$ cat config.mk
export PLATFORM = ihp-sg13g2
export DESIGN_NAME = control_sequencer
export DESIGN_NICKNAME = d
export VERILOG_FILES = /design/src/rtl/cpu_pkg.sv /design/src/rtl/opcode_class_decode.sv /design/src/rtl/control_sequencer.sv
export SDC_FILE = /design/constraint.sdc
export NUM_CORES = 1
export LEC_CHECK = 0
export BUFFER_PORTS_ARGS = -buffer_cell sg13g2_buf_4
export CAP_MARGIN = 20
export CELL_PAD_IN_SITES_DETAIL_PLACEMENT = 1
export CELL_PAD_IN_SITES_GLOBAL_PLACEMENT = 1
export CORE_ASPECT_RATIO = 0.6
export CORE_MARGIN = 20
export CORE_UTILIZATION = 32
export CTS_BUF_LIST = sg13g2_buf_4
export DETAILED_ROUTE_END_ITERATION = 10
export PLACE_DENSITY_LB_ADDON = 0.1
export SLEW_MARGIN = 20
export SYNTH_ARGS = -nofsm -noshare
export SYNTH_HDL_FRONTEND = slang
export SYNTH_HIERARCHICAL = 1
export SYNTH_SLANG_ARGS = --single-unit
$ cat constraint.sdc
create_clock -name Clock -period 1.75 [get_ports Clock]
set_clock_uncertainty 0.1 [all_clocks]
set_input_delay 0.35 -clock Clock [delete_from_list [all_inputs] [get_ports Clock]]
set_output_delay 0.35 -clock Clock [all_outputs]
set_load 0.05 [all_outputs]
$ cat src/rtl/cpu_pkg.sv
// Shared definitions for the hardwired control unit: opcodes, ALU operation codes,
// opcode classes and the sequencer state encoding (WAIT_STEP exists only with CU_STEP_EN).
package cpu_pkg;

  localparam logic [4:0] OP_LD   = 5'b00000;
  localparam logic [4:0] OP_LDI  = 5'b00001;
  localparam logic [4:0] OP_ST   = 5'b00010;
  localparam logic [4:0] OP_ADD  = 5'b00011;
  localparam logic [4:0] OP_SUB  = 5'b00100;
  localparam logic [4:0] OP_AND  = 5'b00101;
  localparam logic [4:0] OP_OR   = 5'b00110;
  localparam logic [4:0] OP_ROR  = 5'b00111;
  localparam logic [4:0] OP_ROL  = 5'b01000;
  localparam logic [4:0] OP_SHR  = 5'b01001;
  localparam logic [4:0] OP_SHRA = 5'b01010;
  localparam logic [4:0] OP_SHL  = 5'b01011;
  localparam logic [4:0] OP_ADDI = 5'b01100;
  localparam logic [4:0] OP_ANDI = 5'b01101;
  localparam logic [4:0] OP_ORI  = 5'b01110;
  localparam logic [4:0] OP_DIV  = 5'b01111;
  localparam logic [4:0] OP_MUL  = 5'b10000;
  localparam logic [4:0] OP_NEG  = 5'b10001;
  localparam logic [4:0] OP_NOT  = 5'b10010;
  localparam logic [4:0] OP_NOP  = 5'b11010;
  localparam logic [4:0] OP_HALT = 5'b11011;

  // Zero is reserved for "no operation requested" so an idle bus never looks like ADD.
  typedef enum logic [3:0] {
    ALU_NONE, ALU_ADD, ALU_SUB, ALU_AND, ALU_OR, ALU_SHR, ALU_SHRA, ALU_SHL,
    ALU_ROR, ALU_ROL, ALU_MUL, ALU_DIV, ALU_NEG, ALU_NOT
  } alu_op_e;

  typedef enum logic [3:0] {
    CLS_NOP, CLS_RR, CLS_IMM, CLS_UNARY, CLS_MULDIV, CLS_LDI, CLS_LD, CLS_ST, CLS_HALT
  } op_class_e;

  typedef enum logic [3:0] {
    S_RST, S_T0, S_T1, S_T2, S_T3, S_T4, S_T5, S_T6, S_T7, S_HALT
`ifdef CU_STEP_EN
    , S_WAIT_STEP
`endif
  } state_e;

endpackage

$ cat src/rtl/opcode_class_decode.sv
// Combinational opcode decoder: maps IR[31:27] to an instruction class and the ALU
// operation used during execute. Undefined opcodes decode as nop.
module opcode_class_decode
  import cpu_pkg::*;
#(
  parameter int OPW = 5
) (
  input  logic [OPW-1:0] opcode,
  output logic [3:0]     op_class,
  output logic [3:0]     alu_op
);

  // NOTE: every output gets a default first so no latch is inferred.
  always_comb begin
    op_class = CLS_NOP;
    alu_op   = ALU_NONE;
    case (opcode)
      OP_ADD:  begin op_class = CLS_RR;     alu_op = ALU_ADD;  end
      OP_SUB:  begin op_class = CLS_RR;     alu_op = ALU_SUB;  end
      OP_AND:  begin op_class = CLS_RR;     alu_op = ALU_AND;  end
      OP_OR:   begin op_class = CLS_RR;     alu_op = ALU_OR;   end
      OP_SHR:  begin op_class = CLS_RR;     alu_op = ALU_SHR;  end
      OP_SHRA: begin op_class = CLS_RR;     alu_op = ALU_SHRA; end
      OP_SHL:  begin op_class = CLS_RR;     alu_op = ALU_SHL;  end
      OP_ROR:  begin op_class = CLS_RR;     alu_op = ALU_ROR;  end
      OP_ROL:  begin op_class = CLS_RR;     alu_op = ALU_ROL;  end
      OP_ADDI: begin op_class = CLS_IMM;    alu_op = ALU_ADD;  end
      OP_ANDI: begin op_class = CLS_IMM;    alu_op = ALU_AND;  end
      OP_ORI:  begin op_class = CLS_IMM;    alu_op = ALU_OR;   end
      OP_NEG:  begin op_class = CLS_UNARY;  alu_op = ALU_NEG;  end
      OP_NOT:  begin op_class = CLS_UNARY;  alu_op = ALU_NOT;  end
      OP_MUL:  begin op_class = CLS_MULDIV; alu_op = ALU_MUL;  end
      OP_DIV:  begin op_class = CLS_MULDIV; alu_op = ALU_DIV;  end
      OP_LDI:  begin op_class = CLS_LDI;    alu_op = ALU_ADD;  end
      OP_LD:   begin op_class = CLS_LD;     alu_op = ALU_ADD;  end
      OP_ST:   begin op_class = CLS_ST;     alu_op = ALU_ADD;  end
      OP_HALT: op_class = CLS_HALT;
      default: ;
    endcase
  end

endmodule

$ cat src/rtl/control_sequencer.sv
// Hardwired multi-cycle control unit: steps fetch/execute micro-cycles T0..T7 and drives
// every datapath strobe. Defining CU_STEP_EN adds the step port and a WAIT_STEP park state.
module control_sequencer
  import cpu_pkg::*;
#(
  parameter int MEM_WAIT = 1,
  parameter int OPW      = 5
) (
  input  logic        Clock,
  input  logic        clear,
  input  logic [31:0] IR,
  output logic        PCout,
  output logic        Zlowout,
  output logic        Zhighout,
  output logic        HIout,
  output logic        LOout,
  output logic        MDRout,
  output logic        Cout,
  output logic        PCin,
  output logic        IRin,
  output logic        MARin,
  output logic        MDRin,
  output logic        Yin,
  output logic        HIin,
  output logic        LOin,
  output logic        Zin_low,
  output logic        Zin_high,
  output logic        IncPC,
  output logic        Read,
  output logic        Write,
  output logic        Gra,
  output logic        Grb,
  output logic        Grc,
  output logic        Rin,
  output logic        Rout,
  output logic        BAout,
  output logic [3:0]  operation,
  output logic        run
`ifdef CU_STEP_EN
  ,
  input  logic        step
`endif
);

`ifdef CU_STEP_EN
  localparam state_e INSTR_DONE = S_WAIT_STEP;
`else
  localparam state_e INSTR_DONE = S_T0;
`endif
  localparam logic [2:0] WAIT_LAST = 3'(MEM_WAIT);

  state_e     state;
  logic [2:0] wait_cnt;
  logic [3:0] class_bits;
  logic [3:0] alu_bits;
  op_class_e  op_class;
  alu_op_e    alu_op;
  logic       mem_state;
  logic       wait_done;
  logic       unused_ir;

  opcode_class_decode #(.OPW(OPW)) u_decode (
    .opcode   (IR[31 -: OPW]),
    .op_class (class_bits),
    .alu_op   (alu_bits)
  );

  assign op_class  = op_class_e'(class_bits);
  assign alu_op    = alu_op_e'(alu_bits);
  assign unused_ir = ^IR[31-OPW:0];

  // Memory micro-cycles stretch to MEM_WAIT+1 clocks; all other states last one clock.
  assign mem_state = (state == S_T1) ||
                     (state == S_T6 && op_class == CLS_LD) ||
                     (state == S_T7 && op_class == CLS_ST);
  assign wait_done = (wait_cnt == WAIT_LAST);

  // NOTE: sequential state uses non-blocking assignments so every flop samples pre-edge values.
  always_ff @(posedge Clock) begin
    if (!clear) begin
      state    <= S_RST;
      wait_cnt <= '0;
    end else if (mem_state && !wait_done) begin
      wait_cnt <= wait_cnt + 3'd1;
    end else begin
      wait_cnt <= '0;
      case (state)
        S_RST:  state <= S_T0;
        S_T0:   state <= S_T1;
        S_T1:   state <= S_T2;
        S_T2:   state <= S_T3;
        S_T3:   state <= (op_class == CLS_HALT) ? S_HALT :
                         (op_class == CLS_NOP)  ? INSTR_DONE : S_T4;
        S_T4:   state <= (op_class == CLS_UNARY) ? INSTR_DONE : S_T5;
        S_T5:   state <= (op_class inside {CLS_RR, CLS_IMM, CLS_LDI}) ? INSTR_DONE : S_T6;
        S_T6:   state <= (op_class == CLS_MULDIV) ? INSTR_DONE : S_T7;
        S_T7:   state <= INSTR_DONE;
        S_HALT: state <= S_HALT;
`ifdef CU_STEP_EN
        S_WAIT_STEP: if (step) state <= S_T0;
`endif
        default: state <= S_RST;
      endcase
    end
  end

  always_comb begin
    {PCout, Zlowout, Zhighout, HIout, LOout, MDRout, Cout} = '0;
    {PCin, IRin, MARin, MDRin, Yin, HIin, LOin, Zin_low, Zin_high} = '0;
    {IncPC, Read, Write, Gra, Grb, Grc, Rin, Rout, BAout} = '0;
    operation = ALU_NONE;
    run       = !(state inside {S_RST, S_HALT});
    case (state)
      S_T0: {PCout, MARin, IncPC, Zin_low} = '1;
      S_T1: begin
        {Zlowout, Read, MDRin} = '1;
        PCin = wait_done;
      end
      S_T2: {MDRout, IRin} = '1;
      S_T3: case (op_class)
        CLS_RR, CLS_IMM:        {Grb, Rout, Yin} = '1;
        CLS_UNARY: begin
          {Grb, Rout, Zin_low} = '1;
          operation = alu_op;
        end
        CLS_MULDIV:             {Gra, Rout, Yin} = '1;
        CLS_LDI, CLS_LD, CLS_ST: {Grb, BAout, Yin} = '1;
        default: ;
      endcase
      S_T4: case (op_class)
        CLS_RR: begin
          {Grc, Rout, Zin_low} = '1;
          operation = alu_op;
        end
        CLS_IMM: begin
          {Cout, Zin_low} = '1;
          operation = alu_op;
        end
        CLS_UNARY:  {Zlowout, Gra, Rin} = '1;
        CLS_MULDIV: begin
          {Grb, Rout, Zin_low, Zin_high} = '1;
          operation = alu_op;
        end
        CLS_LDI, CLS_LD, CLS_ST: begin
          {Cout, Zin_low} = '1;
          operation = ALU_ADD;
        end
        default: ;
      endcase
      S_T5: case (op_class)
        CLS_RR, CLS_IMM, CLS_LDI: {Zlowout, Gra, Rin} = '1;
        CLS_MULDIV:               {Zlowout, LOin} = '1;
        CLS_LD, CLS_ST:           {Zlowout, MARin} = '1;
        default: ;
      endcase
      S_T6: case (op_class)
        CLS_MULDIV: {Zhighout, HIin} = '1;
        CLS_LD:     {Read, MDRin} = '1;
        CLS_ST:     {Gra, Rout, MDRin} = '1;
        default: ;
      endcase
      S_T7: case (op_class)
        CLS_LD:  {MDRout, Gra, Rin} = '1;
        CLS_ST:  Write = 1'b1;
        default: ;
      endcase
      default: ;
    endcase
  end

endmodule
* Word level (Yosys, flattened, before mapping)
Index checks and enable logic that the tools add are counted.
** Storage, ports and cells
- Flip-flop bits (word level) :: 7
- Input bits :: 34
- Word-level logic and storage cells :: 115
** Operators by class
- Add/subtract/negate cells :: 1
- Equal/unequal tests :: 37
- Muxes and demuxes :: 45
- Reductions and logical operators :: 30
** Operators with widths (number)
- $pmux 4 s13 :: 1
- $eq 5x4->1 const B :: 8
- $pmux 4 s9 :: 1
- $eq 4x3->1 const B :: 8
- $pmux 4 s8 :: 1
- $mux 1 :: 24
- $eq 5x3->1 const B :: 4
- $eq 5x5->1 const B :: 4
- $eq 4x2->1 const B :: 4
- $pmux 4 s2 :: 2
- $reduce_or 2->1 :: 7
- $eq 4x4->1 const B :: 3
- $mux 4 :: 3
- $pmux 1 s3 :: 4
- $reduce_or 3->1 :: 4
- $reduce_or 6->1 :: 2
- $eq 5x2->1 const B :: 2
- $pmux 1 s2 :: 5
- $mux 3 :: 3
- $reduce_or 9->1 :: 1
- $eq 4x1->1 const B :: 2
- $logic_not 4->1 :: 2
- $reduce_or 4->1 :: 2
- $eq 5x1->1 const B :: 1
- other kinds (11) :: 15

* Logic depth before layout (Yosys ltp)
Gate-level depths: netlist of the first run.
- Depth in word-level cells :: 9
- Depth in mapped cells :: 12
- Mapped depth without buffers :: 9

* Modules after synthesis
Netlist of the first run, hierarchy kept.
** Modules (own cells, without submodules)
- control_sequencer :: times used 1, cells each 153, area an instance 1676.3 µm²
- opcode_class_decode :: times used 1, cells each 48, area an instance 477.1 µm²

* Worst setup path before layout of the first run
Ideal clock, no wire load.
- Kind :: input -> output
- Start point :: in IR[31]
- End point :: out Gra
- Arrival :: 1767 ps
- Path slack :: -467 ps
- Stages :: 9
- Cells stage by stage :: buf_8 -> inv_2 -> nand3_1 -> o21ai_1 -> nor2_1 -> a22oi_1 -> nand2b_1 -> nand3_1 -> or2_1
** On the way
- Cells in the longest elaborated chain, start to end :: 7
- Elaborated cells between the ends (all ways) :: 39
- Those cells by class :: eq/ne: 26; mux: 7; reduce/logical: 6
** RTL lines
- start, declared :: line control_sequencer.sv:11 : input logic [31:0] IR,
- $eq 5x2->1 (tied with other cells) :: line opcode_class_decode.sv:17 : case (opcode)
- $reduce_or 9->1 (no line) (tied with other cells)
- $pmux 4 s8 * :: line opcode_class_decode.sv:17
- named net class_bits[2] :: line control_sequencer.sv:54 : logic [3:0] class_bits;
- $eq 4x1->1 (tied with other cells) :: line control_sequencer.sv:150 : S_T5: case (op_class)
- $reduce_or 3->1
- $mux 1 :: line control_sequencer.sv:150
- $pmux 1 s5 * :: line control_sequencer.sv:113 : case (state)
- end, declared :: line control_sequencer.sv:31 : output logic Gra,
Mark *: on every way through the listed nets, which the timed path passes. The rest lies on a longest branch.

* Worst setup path after layout of the first run
Same ends and word-level chain as after synthesis.

==> impl_metrics.env, run 1 <==
export IMPL_status="finished, violations left"
export IMPL_violations="setup timing"
export IMPL_core_area_sq_mm=0.00639
export IMPL_hpwl_um=5900
export IMPL_cellPowerDensity_mw_per_mm2=378
export IMPL_cp_max_fo=5
export IMPL_port_buffers=34
export IMPL_ys_ff_latch=7
export IMPL_row_count=16
export IMPL_grt_usage=0.0706
export IMPL_setup_ws_ns=-0.329
export IMPL_hold_depth=1
export IMPL_fmax_mhz=481
export IMPL_start_util=0.337
export IMPL_drtPass1Iterations=4
export IMPL_dieWidth_um=146
export IMPL_cp_arrival_ns=1.63
export IMPL_dr_total_vias=1851
export IMPL_reg2reg_slack_ns=0.18
export IMPL_synth_cells=201
export IMPL_die_y_um=104
export IMPL_htreeDepth=1
export IMPL_final_core_util=0.592
export IMPL_ff2ff_path_depth=9
export IMPL_grt_max_degree=9
export IMPL_drc=0
export IMPL_area_growth_pct=75.6
export IMPL_clkSinkCount=7
export IMPL_clkSlewWorstSetupHoldPaths_ns=0.04
export IMPL_fin_nets=350
export IMPL_cp_cell_sequence="buf_16, or2_1, a221oi_1, buf_4, buf_1, nor2b_2, a22oi_1, nand2b_1, nand3_1, or2_2, buf_8"
export IMPL_post_layout_total_power_uw=1430
export IMPL_r2r_start="state[1]"
export IMPL_yosysUniqueCellTypes=32
export IMPL_hold_viol_final=0
export IMPL_viasPerCell=5.88
export IMPL_cpPeakStageDelay_ns=0.18
export IMPL_grt_pass1_vias=1866
export IMPL_min_path_type="register to register"
export IMPL_p_leak_uw=0.159
export IMPL_drv_cap=0
export IMPL_num_antenna_cells=0
export IMPL_finalSetupViolations=30
export IMPL_cts_tree="built"
export IMPL_wl_per_cell_um=26.2
export IMPL_setup_tns_ns=-4.94
export IMPL_min_to="wait_cnt[0]"
export IMPL_finalCritPeriodShare=1.19
export IMPL_cp_startpoint="IR[31]"
export IMPL_rsz0062_at_grt="true"
export IMPL_ctsHoldBuffers=0
export IMPL_ctsLongestPathBuffers=2
export IMPL_drtIter0Drc=154
export IMPL_criticalPathCategory="primary input to primary output"
export IMPL_slew_headroom=0.885
export IMPL_wl_um=8260
export IMPL_antenna_found_initial=0
export IMPL_min_from="wait_cnt[0]"
export IMPL_syn_area_sq_mm=0.00215
export IMPL_syn_avg_cell_area_sq_um=10.7
export IMPL_cts_buffers_inserted=3
export IMPL_layout_min_cycle_time_ns=2.08
export IMPL_die_area_sq_mm=0.0151
export IMPL_cts_root_buf="buf_4"
export IMPL_worst_pin_slew_ns=0.289
export IMPL_grt_first_pass_wirelength_um=12400
export IMPL_drt_antenna_violating_nets=0
export IMPL_ys_warn_count=4
export IMPL_taps=0
export IMPL_ys_seq_area_frac=0.159
export IMPL_slew_violations=0
export IMPL_drive_gt1_frac=0.362
export IMPL_worstSetupEndpointType="primary output"
export IMPL_synth_flop_cell="dfrbpq_1"
export IMPL_startpoint_type="primary input"
export IMPL_required_ns=1.30
export IMPL_worstSkewPairLatency_ns=0.17
export IMPL_crit_slowest_cell="or2_2"
export IMPL_r2r_end="state[0]"
export IMPL_gp_congestion=0.514
export IMPL_io_pin_count=64
export IMPL_gr_total_overflow=0
export IMPL_fanout_violations=0
export IMPL_ir_worst_vdd_mv=4.96
==> placed cells by master, fill, tap and decap left out, types with 3 or more instances in the layout <==
master and instances:
a21oi_1 10, a21oi_2 5, a221oi_1 4, a22oi_1 7, and2_1 7, buf_1 59
buf_2 16, buf_4 15, buf_8 29, dfrbpq_1 7, inv_1 11, nand2_1 11
nand2_2 10, nand2b_1 16, nand3_1 13, nand4_1 4, nor2_1 9, nor2_2 11
nor2b_2 7, nor3_2 7, o21ai_1 16, or2_1 7, or2_2 3, tiehi 7
==> cell usage after synthesis (2+ instances only) <==
cell,count,share of area
nor2_2,3,0.015
or2_1,9,0.038
buf_4,3,0.020
a221oi_1,4,0.027
nor4_1,3,0.015
a21oi_1,15,0.063
nor3_1,9,0.038
a22oi_1,7,0.035
o21ai_1,16,0.067
nand4_1,4,0.020
inv_1,11,0.028
nor2_1,17,0.057
buf_1,6,0.020
nand2b_1,18,0.076
buf_2,2,0.0084
dfrbpq_1,7,0.16
and2_1,9,0.038
nor2b_2,5,0.029
buf_8,4,0.044
a21o_1,2,0.012
nand3_1,13,0.055
nand2_1,21,0.071
nor2b_1,4,0.017
==> repair_timing <==
item | in CTS | in global routing
pin swaps | 25 | 28
endpoints found under the setup margin | 30 | 30
setup buffers | 26 | 15
resized for setup | 54 | 23
==> state kept, by name (all words and copies together) (netlist names) <==
| signal | flops |
|---|---|
| state | 4 |
| wait_cnt | 3 |
==> worst max-delay path: cells and delay by family <==
kind            cells  cell delay (ns)
simple gates        5             0.61
buf+inv             4             0.38
compound gates      2             0.29
==> routing by layer <==
layer | up-vias | global-route usage | routed length, um
Metal3 | 48 | 0.104 | 3390
Metal1 | 909 | - | -
Metal2 | 892 | 0.190 | 4600
Metal5 | - | 0 | 16
Metal4 | 2 | 0 | 250
==> logic make-up (layout without fill, tap and decap cells) <==
logic type	after synthesis	count (layout)	synth area share
other	2	9	0.00674
buffers and inverters	27	134	0.124
AO/OA/AOI/OAI	44	44	0.205
flip-flops	7	7	0.159
AND/OR/NAND/NOR	120	120	0.499
XOR/XNOR	1	1	0.00674
==> how the worst max path moves through the flow <==
stage / depth (start not counted) / to
finish: 11 / Gra
global route: 11 / Gra
CTS: 11 / Rout
detailed placement: 10 / Rout
global placement: 10 / Rout
floorplan: 11 / Gra
==> layout make-up <==
type / count / area, sq um
sequential: 7 / 343
clock buffer: 3 / 43.5
multi-input combinational: 165 / 1720
timing repair buffer: 118 / 1520
clock inverter: 1 / 5.44
fill: 500 / 2610
tie: 9 / 65.3
inverter: 12 / 79.8
==> where the power goes <==
part	total, uW	switching [uW]	internal [uW]
clock network	112	47.5	64.5
registers	300	33.6	266
logic	1020	584	432
total	1430	665	763
==> stage by stage <==
stage	setup WS (ns)	hold slack (ns)	area, sq um	instances
3_5_place_dp	-0.366	0.184	3030	281
3_3_place_gp	-0.279	0.168	3030	281
6_report	-0.329	0.197	3780	315
2_1_floorplan	-0.452	0.157	2380	208
4_1_cts	-0.239	0.194	3650	306
5_1_grt	-0.402	0.219	3780	315
(Power assumes the default switching activity.)
==> inputs of run 2 (changes only) <==
--- a/config.mk
+++ b/config.mk
@@ -14,6 +14,7 @@
 export CORE_UTILIZATION = 32
 export CTS_BUF_LIST = sg13g2_buf_4
 export DETAILED_ROUTE_END_ITERATION = 10
+export GPL_TIMING_DRIVEN = 0
 export PLACE_DENSITY_LB_ADDON = 0.1
 export SLEW_MARGIN = 20
 export SYNTH_ARGS = -nofsm -noshare
==> run 2 against run 1 <==
The run still ends with setup timing unresolved; sequential power up 3%; via count grew 8.5%; final area is 9.0% higher; wire length grew 16%; register-to-register slack better by 0.06 ns; utilization grew 5.3 points.
==> impl_metrics.env, run 2 (synthesized netlist as in run 1, its figures left out) <==
export IMPL_dr_wl_metal3_um=4260
export IMPL_final_common_cell="buf_1"
export IMPL_largest_reg_flops=4
export IMPL_row_count=16
export IMPL_grt_first_pass_wirelength_um=13300
export IMPL_num_antenna_cells=0
export IMPL_top_layer="Metal4"
export IMPL_clkSlewWorstSetupHoldPaths_ns=0.03
export IMPL_reg2reg_slack_ns=0.24
export IMPL_antenna_found_initial=0
export IMPL_drc=0
export IMPL_slew_violations=0
export IMPL_core_area_sq_mm=0.00639
export IMPL_required_ns=1.30
export IMPL_gr_total_overflow=0
export IMPL_gp_congestion=0.507
export IMPL_ctsLongestPathBuffers=2
export IMPL_cp_arrival_ns=1.84
export IMPL_finalCritPeriodShare=1.31
export IMPL_cts_tree="built"
export IMPL_endpoint="Gra"
export IMPL_p_leak_uw=0.149
export IMPL_ff2ff_path_depth=8
export IMPL_grt_usage=0.0766
export IMPL_dr_total_vias=2009
export IMPL_fin_nets=354
export IMPL_ir_worst_vdd_mv=7.37
export IMPL_drive_gt1_frac=0.389
export IMPL_layout_min_cycle_time_ns=2.29
export IMPL_setup_ws_ns=-0.536
export IMPL_r2r_end="state[0]"
export IMPL_start_util=0.337
export IMPL_fin_cells=319
export IMPL_ctsHoldBuffers=0
export IMPL_finalSetupViolations=30
export IMPL_io_pin_count=64
export IMPL_final_cell_mix="buf_1 (53), buf_8 (34), nand2b_1 (17), buf_4 (16), o21ai_1 (16)"
export IMPL_r2r_start="state[2]"
export IMPL_hpwl_um=5390
export IMPL_fanout_violations=0
export IMPL_clkSinkCount=7
export IMPL_status="finished, violations left"
export IMPL_die_area_sq_mm=0.0151
export IMPL_port_buffers=34
export IMPL_viasPerCell=6.30
export IMPL_htreeDepth=1
export IMPL_post_layout_total_power_uw=1480
export IMPL_area_growth_pct=91.3
export IMPL_cp_max_fo=5
export IMPL_worstSetupEndpointType="primary output"
export IMPL_grt_max_degree=9
export IMPL_cp_startpoint="IR[31]"
export IMPL_startpoint_type="primary input"
export IMPL_route_metal4_wl_um=820
export IMPL_wl_per_cell_um=30.2
export IMPL_violations="setup timing"
export IMPL_drv_cap=0
export IMPL_cts_root_buf="buf_4"
export IMPL_cts_buffers_inserted=3
export IMPL_largest_registers="state: 4 flops, wait_cnt: 3 flops"
export IMPL_dp_cells=251
export IMPL_die_y_um=104
export IMPL_largest_register="state"
export IMPL_wl_metal2_um=4540
export IMPL_setup_tns_ns=-12.32
export IMPL_cellPowerDensity_mw_per_mm2=358
export IMPL_drt_antenna_violating_nets=0
export IMPL_taps=0
export IMPL_fmax_mhz=437
export IMPL_worstSkewPairLatency_ns=0.16
export IMPL_dieWidth_um=146
export IMPL_drtIter0Drc=176
export IMPL_criticalPathCategory="primary input to primary output"
export IMPL_hold_viol_final=0
export IMPL_drtPass1Iterations=4
export IMPL_slew_headroom=0.867
export IMPL_wl_um=9620
export IMPL_rsz0062_at_grt="true"
export IMPL_grt_pass1_vias=1916
export IMPL_hold_depth=1
export IMPL_worst_pin_slew_ns=0.335
export IMPL_min_path_type="register to register"
## run 2: worst min-delay path by stage
stage                 from          end  slack (ns)
6_report       wait_cnt[0]  wait_cnt[0]        0.20
5_1_grt        wait_cnt[0]  wait_cnt[0]        0.22
4_1_cts        wait_cnt[0]  wait_cnt[0]        0.20
3_5_place_dp   wait_cnt[0]  wait_cnt[0]        0.19
3_3_place_gp   wait_cnt[0]  wait_cnt[0]        0.18
2_1_floorplan  wait_cnt[0]  wait_cnt[0]        0.16
## run 2: per-layer routing
| metal | GRT usage | up-vias |
|---|---|---|
| Metal1 | - | 910 |
| Metal2 | 0.194 | 969 |
| Metal3 | 0.122 | 130 |
| Metal4 | 0 | 0 |
| Metal5 | 0 | - |
## run 2: final cells by class
cell class                      count  area (sq um)
Multi-Input combinational cell    165          1720
Tie cell                            9          65.3
Clock buffer                        3          43.5
Clock inverter                      1          5.44
Inverter                           12          81.6
Sequential cell                     7           343
Timing Repair Buffer              110          1620
Fill cell                         464          2270
Buffer                             12           245
## run 2: stage by stage
step | setup slack [ns] | utilization | instance area [sq um] | hold slack [ns]
after global routing | -0.594 | 0.645 | 4120 | 0.218
final | -0.536 | 0.645 | 4120 | 0.204
after detailed placement | -0.788 | 0.460 | 2940 | 0.189
after global placement | -0.602 | 0.449 | 2870 | 0.179
after floorplan | -0.452 | - | 2380 | 0.157
after CTS | -0.398 | 0.605 | 3860 | 0.199
## run 2: power by group
| part | switching [uW] | internal [uW] |
|---|---|---|
| Sequential | 43.5 | 266 |
| Clock | 39.8 | 64.3 |
| Combinational | 599 | 464 |
| Total | 682 | 794 |
## run 2: worst max-delay path, stage by stage
cell,delay (ns)
buf_16,0.06
buf_16,0.07
buf_1,0.09
or2_1,0.11
a221oi_1,0.25
buf_4,0.18
buf_8,0.09
and2_2,0.13
nand2_1,0.11
or2_1,0.15
nand3_1,0.07
or2_2,0.10
buf_8,0.08
## run 2: what timing repair did
action	in CTS	in global routing
endpoints found under the hold margin	0	0
setup buffers	54	21
gates resized for setup	71	26
pin swaps	25	18
endpoints found under the setup margin	30	30
==> inputs of run 3 (changes only) <==
--- a/config.mk
+++ b/config.mk
@@ -5,15 +5,14 @@
 export SDC_FILE = /design/constraint.sdc
 export NUM_CORES = 1
 export LEC_CHECK = 0
-export BUFFER_PORTS_ARGS = -buffer_cell sg13g2_buf_4
 export CAP_MARGIN = 20
 export CELL_PAD_IN_SITES_DETAIL_PLACEMENT = 1
 export CELL_PAD_IN_SITES_GLOBAL_PLACEMENT = 1
-export CORE_ASPECT_RATIO = 0.6
 export CORE_MARGIN = 20
-export CORE_UTILIZATION = 32
+export CORE_UTILIZATION = 42
 export CTS_BUF_LIST = sg13g2_buf_4
 export DETAILED_ROUTE_END_ITERATION = 10
+export DONT_BUFFER_PORTS = 1
 export GPL_TIMING_DRIVEN = 0
 export PLACE_DENSITY_LB_ADDON = 0.1
 export SLEW_MARGIN = 20
==> constraint.sdc (replaced) <==
create_clock -name Clock -period 1.75 [get_ports Clock]
set_clock_uncertainty 0.1 [all_clocks]
set_input_delay 0.525 -clock Clock [delete_from_list [all_inputs] [get_ports Clock]]
set_output_delay 0.525 -clock Clock [all_outputs]
set_load 0.05 [all_outputs]
==> run 3 against run 2 <==
The flow still finishes with violations (setup timing); fmax is 24% lower; clock power hardly changed; via count is 2.6% lower; non-clock buffer count is 34 lower; sequential power hardly changed; register-to-register slack worse by 0.04 ns; largest power group unchanged.
==> impl_metrics.env, run 3 (synthesized netlist as in run 1, its figures left out) <==
export IMPL_status="finished, violations left"
export IMPL_violations="setup timing"
export IMPL_drt_antenna_violating_nets=0
export IMPL_ctsHoldBuffers=0
export IMPL_htreeDepth=1
export IMPL_p_leak_uw=0.0786
export IMPL_cts_tree="built"
export IMPL_io_pin_count=64
export IMPL_startpoint_type="primary input"
export IMPL_required_ns=1.12
export IMPL_cpPeakStageDelay_ns=0.45
export IMPL_min_path_type="register to register"
export IMPL_gr_total_overflow=0
export IMPL_slew_headroom=0.772
export IMPL_cp_max_fo=4
export IMPL_drv_cap=0
export IMPL_dieWidth_um=112
export IMPL_cts_root_buf="buf_4"
export IMPL_antenna_found_initial=0
export IMPL_finalSetupViolations=30
export IMPL_ctsLongestPathBuffers=2
export IMPL_criticalPathCategory="primary input to primary output"
export IMPL_cp_arrival_ns=2.39
export IMPL_final_cell_mix="buf_1 (37), buf_8 (19), buf_2 (16), o21ai_1 (16), nand2b_1 (15)"
export IMPL_grt_max_degree=9
export IMPL_largest_reg_flops=4
export IMPL_crit_slowest_cell="nand3_1"
export IMPL_wl_per_cell_um=34.7
export IMPL_fin_nets=320
export IMPL_hpwl_um=4710
export IMPL_fmax_mhz=332
export IMPL_clkSinkCount=7
export IMPL_num_antenna_cells=0
export IMPL_core_area_sq_mm=0.00483
export IMPL_cts_buffers_inserted=3
export IMPL_wl_um=9890
export IMPL_grt_usage=0.0871
export IMPL_taps=0
export IMPL_cellPowerDensity_mw_per_mm2=375
export IMPL_port_buffers=0
export IMPL_die_y_um=112
export IMPL_worst_pin_slew_ns=0.571
export IMPL_drtPass1Iterations=4
export IMPL_start_util=0.446
export IMPL_clkSlewWorstSetupHoldPaths_ns=0.04
export IMPL_fanout_violations=0
export IMPL_worstSetupEndpointType="primary output"
export IMPL_drive_gt1_frac=0.382
export IMPL_worstSkewPairLatency_ns=0.16
export IMPL_final_common_cell="buf_1"
export IMPL_die_area_sq_mm=0.0125
export IMPL_slew_violations=0
export IMPL_drtIter0Drc=236
export IMPL_grt_first_pass_wirelength_um=12300
export IMPL_largest_register="state"
export IMPL_critPathBufInv=6
export IMPL_area_growth_pct=63.9
export IMPL_rsz0062_at_grt="true"
export IMPL_ir_worst_vdd_mv=2.82
export IMPL_grt_pass1_vias=1797
export IMPL_gp_congestion=0.499
export IMPL_cp_cell_sequence="buf_16, buf_16, inv_8, nand3_1, buf_1, o21ai_1, nor2_2, buf_1, buf_2, nand2_2, or2_1, nand3_1, or2_2"
export IMPL_final_core_util=0.730
export IMPL_crit_family="simple AND/OR/NAND/NOR gates"
export IMPL_dr_total_vias=1957
export IMPL_largest_registers="state: 4 flops, wait_cnt: 3 flops"
export IMPL_layout_min_cycle_time_ns=3.01
export IMPL_row_count=18
export IMPL_viasPerCell=6.87
export IMPL_setup_tns_ns=-24.65
export IMPL_setup_ws_ns=-1.26
export IMPL_finalCritPeriodShare=1.72
export IMPL_hold_viol_final=0
export IMPL_drc=0
run 3: final cells by class:
cell class | count | area (sq um)
Buffer | 13 | 267
Clock buffer | 3 | 43.5
Clock inverter | 1 | 5.44
Fill cell | 343 | 1300
Inverter | 12 | 98.0
Multi-Input combinational cell | 165 | 1730
Sequential cell | 7 | 345
Tie cell | 9 | 65.3
Timing Repair Buffer | 75 | 982
run 3: what timing repair did:
item / in CTS / in global routing
pin swaps: 33 / 32
endpoints found under the setup margin: 31 / 32
resized for setup: 45 / 56
setup buffers: 55 / 35
run 3: path summary, 6_finish.rpt:
check | depth (start not counted) | slack (ns) | endpoint | startpoint
hold / removal | 1 | 0.22 | wait_cnt[0] | wait_cnt[0]
setup / recovery | 13 | -1.26 | Gra | IR[31]
hold reg to reg | 1 | 0.22 | wait_cnt[0] | wait_cnt[0]
setup reg to reg | 8 | 0.20 | state[1] | state[2]
run 3: per-stage QoR:
step	setup WS [ns]	cells	area, sq um	hold slack [ns]	power [uW]
2_1_floorplan	-0.802	208	2380	0.157	858
3_3_place_gp	-1.08	208	2380	0.177	946
3_5_place_dp	-1.34	217	2450	0.180	965
4_1_cts	-1.00	274	3140	0.191	1160
5_1_grt	-1.32	285	3530	0.240	1380
6_report	-1.26	285	3530	0.220	1330
run 3: power by group:
part / internal, uW / switching, uW
Sequential: 268 / 41.8
Combinational: 328 / 582
Clock: 64.4 / 41.5
Total: 660 / 665
run 3: metal layers:
layer	vias up	global-route usage	wire (um)
Metal4	0	0.00704	1060
Metal5	-	0	0
Metal2	991	0.244	4820
Metal1	842	-	-
Metal3	124	0.116	4000
